===== src/rtl/min_scan_ctrl.sv =====
// Frame minimum scanner: collects FRAME_LEN 4-bit samples and reports the smallest value,
// how often it occurred, and a seven-segment code for it.
//
// state   | meaning
// IDLE    | waiting for start; last result (if any) held
// COLLECT | accepting samples, tracking working min/count
// DONE    | one-cycle commit pulse, then back to IDLE
module min_scan_ctrl #(
    parameter int FRAME_LEN = 8
) (
    input  logic       clk,
    input  logic       rst_n,
    input  logic       start,
    input  logic       abort,
    input  logic       in_valid,
    input  logic [3:0] in_data,
    output logic       in_ready,
    output logic       busy,
    output logic       done,
    output logic       result_valid,
    output logic [3:0] min_value,
    output logic [3:0] min_count,
    output logic       tie,
    output logic [6:0] seg_code
);

    localparam logic [3:0] LAST_IDX = 4'(FRAME_LEN - 1);

    typedef enum logic [1:0] {
        IDLE    = 2'd0,
        COLLECT = 2'd1,
        DONE    = 2'd2
    } state_t;

    state_t     state;
    logic [3:0] idx;
    logic [3:0] work_min;
    logic [3:0] work_cnt;
    logic [3:0] next_min;
    logic [3:0] next_cnt;

    // Working min/count including the sample on in_data, so the last sample can be
    // committed straight into the result registers on the same edge.
    always_comb begin
        next_min = work_min;
        next_cnt = work_cnt;
        if (idx == 4'd0) begin
            next_min = in_data;
            next_cnt = 4'd1;
        end else if (in_data < work_min) begin
            next_min = in_data;
            next_cnt = 4'd1;
        end else if (in_data == work_min) begin
            next_cnt = work_cnt + 4'd1;
        end
    end

    always_ff @(posedge clk or negedge rst_n) begin
        if (!rst_n) begin
            state        <= IDLE;
            idx          <= '0;
            work_min     <= '0;
            work_cnt     <= '0;
            in_ready     <= 1'b0;
            busy         <= 1'b0;
            done         <= 1'b0;
            result_valid <= 1'b0;
            min_value    <= '0;
            min_count    <= '0;
        end else begin
            case (state)
                IDLE: begin
                    done <= 1'b0;
                    if (start) begin
                        state        <= COLLECT;
                        idx          <= '0;
                        work_min     <= '0;
                        work_cnt     <= '0;
                        in_ready     <= 1'b1;
                        busy         <= 1'b1;
                        result_valid <= 1'b0;
                    end
                end
                COLLECT: begin
                    if (abort) begin
                        state    <= IDLE;
                        in_ready <= 1'b0;
                        busy     <= 1'b0;
                    end else if (in_valid) begin
                        work_min <= next_min;
                        work_cnt <= next_cnt;
                        if (idx == LAST_IDX) begin
                            state        <= DONE;
                            in_ready     <= 1'b0;
                            done         <= 1'b1;
                            result_valid <= 1'b1;
                            min_value    <= next_min;
                            min_count    <= next_cnt;
                        end else begin
                            idx <= idx + 4'd1;
                        end
                    end
                end
                DONE: begin
                    state <= IDLE;
                    done  <= 1'b0;
                    busy  <= 1'b0;
                end
                default: begin
                    state    <= IDLE;
                    in_ready <= 1'b0;
                    busy     <= 1'b0;
                    done     <= 1'b0;
                end
            endcase
        end
    end

    assign tie = (min_count > 4'd1);

    always_comb begin
        seg_code = 7'h00;
        if (result_valid) begin
            case (min_value)
                4'h0: seg_code = 7'h77;
                4'h1: seg_code = 7'h24;
                4'h2: seg_code = 7'h5d;
                4'h3: seg_code = 7'h6d;
                4'h4: seg_code = 7'h2e;
                4'h5: seg_code = 7'h6b;
                4'h6: seg_code = 7'h7b;
                4'h7: seg_code = 7'h25;
                4'h8: seg_code = 7'h7f;
                4'h9: seg_code = 7'h6f;
                4'hA: seg_code = 7'h3f;
                4'hB: seg_code = 7'h7a;
                4'hC: seg_code = 7'h53;
                4'hD: seg_code = 7'h7c;
                4'hE: seg_code = 7'h5b;
                4'hF: seg_code = 7'h1b;
                default: seg_code = 7'h00;
            endcase
        end
    end

endmodule


===== config.mk =====
export PLATFORM = ihp-sg13g2
export DESIGN_NAME = min_scan_ctrl
export DESIGN_NICKNAME = d
export VERILOG_FILES = /design/src/rtl/min_scan_ctrl.sv
export SDC_FILE = /design/constraint.sdc
export NUM_CORES = 1
export LEC_CHECK = 0
export BUFFER_PORTS_ARGS = -buffer_cell sg13g2_buf_2
export CORE_MARGIN = 20
export CORE_UTILIZATION = 33
export CTS_CLUSTER_SIZE = 7
export DETAILED_ROUTE_END_ITERATION = 6
export PLACE_DENSITY = 0.64
export SETUP_SLACK_MARGIN = 0.02
export SLEW_MARGIN = 10
export SYNTH_ARGS = -nofsm -noshare
export SYNTH_HDL_FRONTEND = slang
export SYNTH_SLANG_ARGS = --single-unit
export TNS_END_PERCENT = 100

===== constraint.sdc =====
create_clock -name clk -period 1.14 [get_ports clk]
set_input_delay 0.228 -clock clk [delete_from_list [all_inputs] [get_ports clk]]
set_output_delay 0.228 -clock clk [all_outputs]
set_load 0.03 [all_outputs]

==> results.md, run 1 <==
* Status: finished with violations
* Violated checks: setup timing
* First drt pass iteration count at 4
* Remaining global-route overflow at 0
* Synth Flop Type: dfrbpq_1
* Fin area at 3803 sq um
* Wl on Metal2 at roughly 3.1 mm
* Syn-to-layout area delta at 34.36%
* Synth top cells by count: 29 x o21ai_1, 26 x dfrbpq_1, 19 x nand2_1
* IO Port Bufs at 28
* Maxcap violations at 0
* RSZ-0062 raised after global routing: yes
* Post-route DRC at 0
* Yosys warns at 1
* Tapcells at 0
* Post-layout min period at ~1200 ps
* Initial core utilization at 35.33%
* Antenna violations before repair at 0
* Register share of total power at 61.8%
* Clk buf depth at 2
* Internal Pwr Total at 0.001762 W
* Antenna Diode Count at 0
* Largest net degree at the start of global routing at 9
* Post-synth top area share at ~45%
* Setup violators final at 15
* Netlist cell types at 29
* PnR worst setup slack at -64.77 ps
* Crit path max fanout at 6
* CP endpoint kind: output port
* CTS Sinks at 26
* Sequential share of the synthesized area at a little under half
* Slew @ Worst Pin at about 200 ps
* Clock transition at path regs at ~50 ps
* Num rows at 23
* F_max at just over 800 MHz
* Ranking of synthesized cells by area: dfrbpq_1 45%, o21ai_1 9.3%, a21oi_1 5.1%
* H-tree depth at 2
* Crit path DAT at between 900 and 1000 ps
* Worst Setup Start Kind: flip-flop
* Clk pwr share at roughly 16%
* CTS tree: done
* Wire length on Metal3 at 2.400 mm
* Fraction of layout instances using a drive strength above 1 at between 20% and 30%
* Vias in the first global route at ~1600
* Reg-to-reg setup timing slack at -50 ps
* Synth Instances at between 150 and 200
* CP Class: reg2out
* Fill cells at between 400 and 500
* Routability-driven placement congestion ratio at between 0.4 and 0.5
* Root Buffer: buf_4
* Sw Share at between 20% and 30%
* Multi-input combinational cell area at 1506 sq um
* Synthesis-stage register bit count at 26
* Global-route wire length before repair at ~9 mm
* Post-DP HPWL at around 4.4 mm
* DIE AREA at about 18000 sq um
* Worst Hold Class: in2async
* Worst skew pair latency at approximately 200 ps
* Number of hold buffers added after cts at 0
* Most frequent cell after synthesis: o21ai_1
* # IOs at 29
* Relative slew slack at about 92%
* Setup Skew at ~6.9 ps
* Dpl ws at -127.1 ps
* Register area at 1283 sq um
* Worst IR Drop VDD at 3.906 mV
* Post-DP Area at ~3400 sq um
* GRT Total Usage at between 4 and 5%
* Endpoints failing hold at 0
* Data required, critical path at 910 ps
* Sw Pwr at roughly 0.00053 W
* Lkg Pwr at approximately 280 nW
* Metal4 wire length at about 190 um
* Max-fanout violation count at 0
* WL final at around 5.7 mm
* Yosys top cell by area: dfrbpq_1
* Core Area at between 8000 and 9000 sq um
* Die height at 132.6 um
* Power per standard cell area at 601.6 nW/um^2
* Post-synth design cell area at roughly 2800 sq um
* Syn nets at around 200
* Die width at between 100 and 150 um
* Via count at between 1500 and 2000
* TritonCTS buffer count at 5
* Comb power frac at around 22%
* Vias per cell at a little under 6
* Drt initial violations at 83
* Wire length per cell at approximately 20 um
* Layout Nets at 288
* Final period util at 105.7%
* Remaining antenna violation count at 0
* Slew Viols, Final at 0
* Mean Syn Cell Area at around 15 sq um
[per-layer routing]
metal   global-route usage [%]  vias to the layer above  part of all wire, %
Metal5                       0                        -                    0
Metal4                       0                        0                  3.3
Metal3                   6.794                       26                   42
Metal2                   11.38                      736                   55
Metal1                       -                      857                    -
[worst paths after layout]
| path | from | end | cells past startpoint |
|---|---|---|---|
| setup reg to reg | work_min[1] | work_cnt[1] | 9 |
| min in group clk | abort | state[0] | 4 |
| hold / removal | rst_n | min_value[2] | 1 |
| setup / recovery | min_value[0] | seg_code[3] | 7 |
| max in group asynchronous | rst_n | work_cnt[3] | 2 |
| hold reg to reg | in_ready | in_ready | 2 |
[placed cells by master (no fill, tap or decap), drive strengths merged, types with 5 or more instances in the layout]
| cell type | Yosys | final |
|---|---|---|
| buf | 7 | 89 |
| o21ai | 29 | 29 |
| dfrbpq | 26 | 26 |
| inv | 18 | 20 |
| nand2 | 20 | 20 |
| a21oi | 18 | 18 |
| nand3 | 13 | 13 |
| nor2 | 12 | 12 |
| nor2b | 10 | 10 |
| nand2b | 8 | 8 |
| and2 | 5 | 5 |
[registers in the layout, summed over array words and instances (netlist names), 2 cells and up]
signal	cells
state	2
min_count	4
idx	4
work_min	4
work_cnt	4
min_value	4
[worst max-delay path, cell delays in order (launching register included)]
cell	delay (ps)
dfrbpq_2	230
nand2b_2	130
buf_1	90
nor2_2	40
a21oi_2	50
nor2_1	50
nor3_2	90
buf_8	110
[metrics by stage]
stage	total power [W]	instances	hold WS, ps	TNS, ps	utilization, %
floorplan	0.001696	195	278.1	0	-
global placement	0.001877	258	296.9	-1021	41.96
detailed placement	0.001878	258	294.8	-1432	41.96
CTS	0.002267	270	257.8	-287.6	44.29
global route	0.002374	279	254.6	-1672	47.46
finish	0.002288	279	259.6	-400.0	47.46
[power by group through the flow]
stage | Clock [W] | Combinational (W) | Sequential (W)
finish | 0.000363 | 0.000511 | 0.00141
global route | 0.000396 | 0.000555 | 0.00142
CTS | 0.000374 | 0.000482 | 0.00141
detailed placement | 0 | 0.000452 | 0.00143
global placement | 0 | 0.000451 | 0.00143
floorplan | 0 | 0.000249 | 0.00145
[cell type report]
cell class / instances / share of cell area, %
Clock buffer: 5 / 1.908
Clock inverter: 2 / 0.2863
Inverter: 18 / 2.958
Multi-Input combinational cell: 144 / 39.60
Sequential cell: 26 / 33.73
Timing Repair Buffer: 84 / 21.52
[kinds of logic (layout without fill, tap and decap cells)]
group                     count (synthesis)  count (layout)  share of synthesized area [%]
and+or+nand+nor                          79              79                          24.49
AOI/OAI and AO/OA                        57              57                          20.06
DFF                                      26              26                          45.00
buffers and inverters                    25             109                          5.513
xor gates and xnor gates                  7               7                          3.590
muxes                                     1               1                          1.346
[timing repair]
action | 4_1_cts | 5_1_grt
resized for setup | 16 | 30
setup buffers | 6 | 10
pin swaps | 21 | 18
endpoints found under the setup margin | 21 | 23
Power figures use the tool's default switching activity.
==> run 2: changes to the inputs <==
--- a/config.mk
+++ b/config.mk
@@ -7,10 +7,10 @@
 export LEC_CHECK = 0
 export BUFFER_PORTS_ARGS = -buffer_cell sg13g2_buf_2
 export CORE_MARGIN = 20
-export CORE_UTILIZATION = 33
+export CORE_UTILIZATION = 51
 export CTS_CLUSTER_SIZE = 7
 export DETAILED_ROUTE_END_ITERATION = 6
-export PLACE_DENSITY = 0.64
+export PLACE_DENSITY = 0.87
 export SETUP_SLACK_MARGIN = 0.02
 export SLEW_MARGIN = 10
 export SYNTH_ARGS = -nofsm -noshare
==> run 2 against run 1 <==
Net effect: the run still ends with setup timing unresolved; maximum frequency fell by 1.0%; clock skew hardly changed; via count shrank 1.2%; combinational power decreased by 4.3%; final area shrank 4.5%; clock power is essentially flat; critical endpoint is now seg_code[0]; highest routed layer unchanged.
==> results.md, run 2 (synthesized netlist as in run 1, its figures left out) <==
* Core Area at just over 5000 sq um
* Remaining global-route overflow at 0
* Max-fanout violation count at 0
* Violated checks: setup timing
* Remaining antenna violation count at 0
* RSZ-0062 raised after global routing: yes
* Crit path DAT at about 1000 ps
* CP max stage cell: dfrbpq_2
* Sw Share at a little under a quarter
* Setup Skew at 6.359 ps
* Worst IR Drop VDD at ~4.8 mV
* Routability-driven placement congestion ratio at roughly 0.48
* Buf/Inv on CP at 2
* Data required, critical path at about 900 ps
* Worst hold slack at 246.9 ps
* DIE AREA at roughly 13000 sq um
* Drt initial violations at 72
* Fraction of layout instances using a drive strength above 1 at a little over a quarter
* Slew Viols, Final at 0
* Placed cell count at between 200 and 250
* CP top delay family: buffers and inverters
* Die height at between 100 and 150 um
* Layout Cells excl Fill at approximately 270
* Sw Pwr at 0.0005231 W
* Reg-to-reg setup timing slack at -40 ps
* Clk buf depth at 2
* Crit path max fanout at 4
* Layout Nets at ~280
* Status: finished with violations
* Comb power frac at approximately a fifth
* CTS tree: done
* Worst skew pair latency at roughly 200 ps
* CTS Sinks at 26
* First drt pass iteration count at 4
* Most frequent cells in the layout: 41 x buf_1, 33 x buf_2, 29 x o21ai_1, 18 x dfrbpq_1
* Internal Pwr Total at 0.001760 W
* GRT Total Usage at approximately 6.2%
* Post-route DRC at 0
* Setup violators final at 11
* Global-route wire length before repair at between 9 and 10 mm
* # IOs at 29
* Max incr delay on CP at about 210 ps
* Antenna violations before repair at 0
* Via count at between 1500 and 2000
* CP Class: reg2out
* Tapcells at 0
* Worst reg-to-reg path cell count at 7
* Largest net degree at the start of global routing at 9
* Slew @ Worst Pin at 228.4 ps
* Post-DP HPWL at just over 4 mm
* Leading cell type in the layout, fill and taps excluded: buf_1
* Initial core utilization at a little under three fifths
* Final period util at 106.8%
* Worst Setup Start Kind: flip-flop
* Lkg Pwr at 110.6 nW
* PnR worst setup slack at -77.47 ps
* IO Port Bufs at 28
* F_max at 821.4 MHz
* Relative slew slack at 90.89%
* Clk pwr share at between 15 and 20%
* Endpoints failing hold at 0
* Worst Hold Class: in2async
* Vias in the first global route at around 1600
* Register share of total power at ~63%
* Syn-to-layout area delta at 28.33%
* Clock transition at path regs at approximately 40 ps
* RR Endpoint: work_cnt[2]
* Worst path cell trace: buf_1, nand2b_2, nand3_1, o21ai_1, a221oi_1, buf_2
* Power, Total at about 0.0023 W
* Num rows at 18
* CP endpoint kind: output port
* Wire length per cell at 20.85 um
* RR Startpoint: work_min[1]
* Root Buffer: buf_4
* Vias per cell at approximately 6
* WL final at ~5.7 mm
* Die width at ~110 um
* H-tree depth at 2
* TritonCTS buffer count at 5
* Maxcap violations at 0
* Post-layout min period at roughly 1200 ps
* Power per standard cell area at ~630 nW/um^2
* Antenna Diode Count at 0
-- run 2: repair_timing --
action                     4_1_cts  5_1_grt
setup buffers                    9       11
gates resized for setup         14       18
pin swaps                       15       17
setup endpoints to repair       19       24
hold buffers                     0        0
-- run 2: worst max-delay path by stage --
stage            startpoint      endpoint  cells after the start
2_1_floorplan  min_value[3]   seg_code[0]                      5
3_3_place_gp     in_data[1]   work_cnt[3]                      7
3_5_place_dp     in_data[1]  min_count[1]                      7
4_1_cts        min_value[0]   seg_code[0]                      5
5_1_grt        min_value[3]   seg_code[0]                      6
6_report       min_value[3]   seg_code[0]                      6
-- run 2: cell type report --
type                    instances  area, sq um
flip-flops and latches         26         1288
repair buffers                 78        682.2
clock buffers                   5        72.58
inverters                      18        107.1
multi-input cells             144         1471
fillers                       233         1397
clock inverters                 2        10.89
-- run 2: worst register-to-register path, stage delays in order, from the launching register on --
cell      delay, ps
dfrbpq_2        200
nand2b_1         90
a221oi_1        180
o21ai_1         170
a21oi_2         170
buf_1           120
nand3_1          90
o21ai_1          50
-- run 2: routing by layer --
layer   track usage (%)  up-vias  routed length [um]
Metal2            16.44      710                3104
Metal5                0        -                   0
Metal4                0        0                 215
Metal3            9.389       44                2373
Metal1                -      846                   -
-- run 2: power groups by stage --
stage	sequential (W)	clock [W]	combinational [W]
after CTS	0.00142	0.000368	0.000419
final	0.00143	0.000362	0.000489
after global placement	0.00144	0	0.000389
after floorplan	0.00145	0	0.000249
after detailed placement	0.00144	0	0.000396
after global routing	0.00144	0.000407	0.000535
-- run 2: metrics by stage --
stage          cell area, sq um  TNS, ps  util, %  setup WS (ps)
5_1_grt                    3632    -1889    72.22         -145.2
4_1_cts                    3493   -187.6    69.44         -44.49
2_1_floorplan              2881        0        -          5.716
3_3_place_gp               3288   -819.1    65.37         -98.84
6_report                   3632   -302.1    72.22         -77.47
3_5_place_dp               3288    -1167    65.37         -109.3
==> run 3: changes to the inputs <==
--- a/config.mk
+++ b/config.mk
@@ -5,12 +5,13 @@
 export SDC_FILE = /design/constraint.sdc
 export NUM_CORES = 1
 export LEC_CHECK = 0
+export ABC_AREA = 1
 export BUFFER_PORTS_ARGS = -buffer_cell sg13g2_buf_2
 export CORE_MARGIN = 20
-export CORE_UTILIZATION = 51
+export CORE_UTILIZATION = 56
 export CTS_CLUSTER_SIZE = 7
 export DETAILED_ROUTE_END_ITERATION = 6
-export PLACE_DENSITY = 0.87
+export PLACE_DENSITY = 0.91
 export SETUP_SLACK_MARGIN = 0.02
 export SLEW_MARGIN = 10
 export SYNTH_ARGS = -nofsm -noshare
==> constraint.sdc (replaced) <==
create_clock -name clk -period 1.3 [get_ports clk]
set_input_delay 0.26 -clock clk [delete_from_list [all_inputs] [get_ports clk]]
set_output_delay 0.26 -clock clk [all_outputs]
set_load 0.03 [all_outputs]
==> run 3 against run 2 <==
Net effect: the run now ends clean; via count is 15% lower; setup slack better by 170 ps; routed wire length decreased by 15%; sequential power up 6%; critical path depth did not move; utilization is 1.1 points lower; total power increased by 24%.
==> results.md, run 3 <==
* Status: completed
* Root Buffer: buf_2
* Synth top cells by count: 34 x nand2_1, 27 x inv_1, 26 x dfrbpq_1
* Clk buf depth at 2
* Power per standard cell area at ~900 nW/um^2
* Fill cells at about 200
* Max-fanout violation count at 0
* Leading cell type in the layout, fill and taps excluded: buf_2
* Drt initial violations at 56
* Post-DP Area at 2961 sq um
* Metal4 wire length at around 66 um
* Antenna violations before repair at 0
* First drt pass iteration count at 4
* Wire length per cell at 20.45 um
* Worst Setup Start Kind: flip-flop
* Mux contribution to synthesized area at less than 1%
* Via count at about 1400
* Largest net degree at the start of global routing at 9
* Post-DP HPWL at roughly 3.8 mm
* Remaining antenna violation count at 0
* Simple-gate share of the synthesized area at approximately 27%
* Maxcap violations at 0
* TritonCTS buffer count at 5
* RSZ-0062 raised after global routing: yes
* Vias in the first global route at roughly 1300
* Post-synth design cell area at between 2000 and 3000 sq um
* Syn-to-layout area delta at 17.85%
* Wl on Metal2 at 2.636 mm
* Setup Skew at 8.108 ps
* Most frequent cells in the layout: 34 x buf_2, 31 x nand2_1, 23 x inv_1, 22 x o21ai_1
* Tapcells at 0
* Finished Core Util at around 70%
* Routability-driven placement congestion ratio at 0.5422
* Fin area at approximately 3100 sq um
* Worst IR Drop VDD at 8.593 mV
* Mean Syn Cell Area at between 10 and 15 sq um
* # IOs at 29
* Worst skew pair latency at around 200 ps
* CTS tree: done
* Data required, critical path at between 1000 and 1500 ps
* Die height at between 100 and 150 um
* Remaining global-route overflow at 0
* IO Port Bufs at 28
* Most frequent cell after synthesis: nand2_1
* Syn nets at between 200 and 250
* Post-route DRC at 0
* Ranking of synthesized cells by area: dfrbpq_1 48%, nand2_1 9.3%, o21ai_1 7.5%
* Post-layout min period at around 1200 ps
* Slew @ Worst Pin at around 210 ps
* Final period util at between 90% and 100%
* Post-synthesis compound-gate area fraction at 16.01%
* Antenna Diode Count at 0
* H-tree depth at 2
* Synthesis-stage register bit count at 26
* Power, Total at 0.002835 W
* Endpoints failing hold at 0
* Initial core utilization at between 60% and 70%
* Clock transition at path regs at roughly 80 ps
* Core Area at 4411 sq um
* Vias per cell at roughly 5.8
* Setup TNS at 0 ps
* Global-route wire length before repair at approximately 7.6 mm
* Netlist cell types at 23
* Synth Flop Type: dfrbpq_1
* GRT Total Usage at around 5.7%
* Register area at 1283 sq um
* Post-synth top area share at 47.82%
* Sequential share of the synthesized area at between 40 and 50%
* Crit path max fanout at 5
* Wire length on Metal3 at 2.124 mm
* Slew Viols, Final at 0
* Fraction of layout instances using a drive strength above 1 at 27.54%
* Yosys warns at 1
* Setup violators final at 0
* Crit path DAT at 950 ps
* CTS Sinks at 26
* Relative slew slack at ~91%
* Lkg Pwr at 98.90 nW
* F_max at 826.3 MHz
* Die width at 109.0 um
* CP Class: reg2out
* WL final at ~4.8 mm
* Layout Nets at approximately 250
* Multi-input combinational cell area at approximately 1200 sq um
* Yosys top cell by area: dfrbpq_1
* Worst Hold Class: in2reg
* CP endpoint kind: output port
* Num rows at 17
* Post-synthesis xor/xnor area fraction at 1.090%
* DIE AREA at 11870 sq um
* Synth Instances at approximately 190
* Main combinational cell family by area after synthesis: simple AND/OR/NAND/NOR gates
[run 3: layout make-up]
type / instances / share of cell area (%)
clock inverter: 2 / 0.3468
inverter: 30 / 6.301
clock buffer: 5 / 1.445
multi-input combinational: 135 / 39.02
timing repair buffer: 38 / 12.02
sequential: 26 / 40.87
[run 3: through the flow]
step                      hold WS (ps)  std cells  setup WS (ps)
final                            239.4        236          89.72
after detailed placement         276.3        226          30.61
after global routing             241.8        236          2.928
after global placement           273.6        226          108.0
after CTS                        237.2        234          25.57
after floorplan                  259.9        192          92.83
[run 3: power by group]
part,switching (W),internal (W)
clock,0.000163,0.0000822
combinational,0.000706,0.000363
sequential,0.000123,0.00140
[run 3: worst paths after layout]
kind	depth (start not counted)	to	slack (ps)	from
worst max register to register	8	work_cnt[1]	170	work_min[3]
worst min-delay path	3	state[0]	240	start
worst min register to register	2	idx[3]	300	idx[3]
worst max-delay path	6	seg_code[2]	90	min_value[1]
min in group asynchronous	1	work_cnt[0]	270	rst_n
max in group asynchronous	2	in_ready	740	rst_n
[run 3: cells by family after synthesis]
kind of cell	after synthesis
XOR/XNOR	2
AO/OA/AOI/OAI	45
AND/OR/NAND/NOR	87
multiplexers	1
flip-flops	26
buffers and inverters	31
[run 3: critical path, stage by stage (launching register included)]
cell      delay [ps]
dfrbpq_2         220
buf_2            100
nor2_2            80
a21oi_2           70
o21ai_1           50
and3_1           150
buf_8             90
[run 3: routing by layer]
metal	vias up	part of all wire [%]	GRT usage (%)
Metal5	-	0	0
Metal4	0	1.4	0
Metal3	19	44	8.775
Metal2	605	55	14.80
Metal1	733	-	-
[run 3: repair_timing]
item,4_1_cts,5_1_grt
gates resized for setup,5,21
pin swaps,0,4
setup endpoints to repair,4,8
setup buffers,1,2
hold buffers,0,0
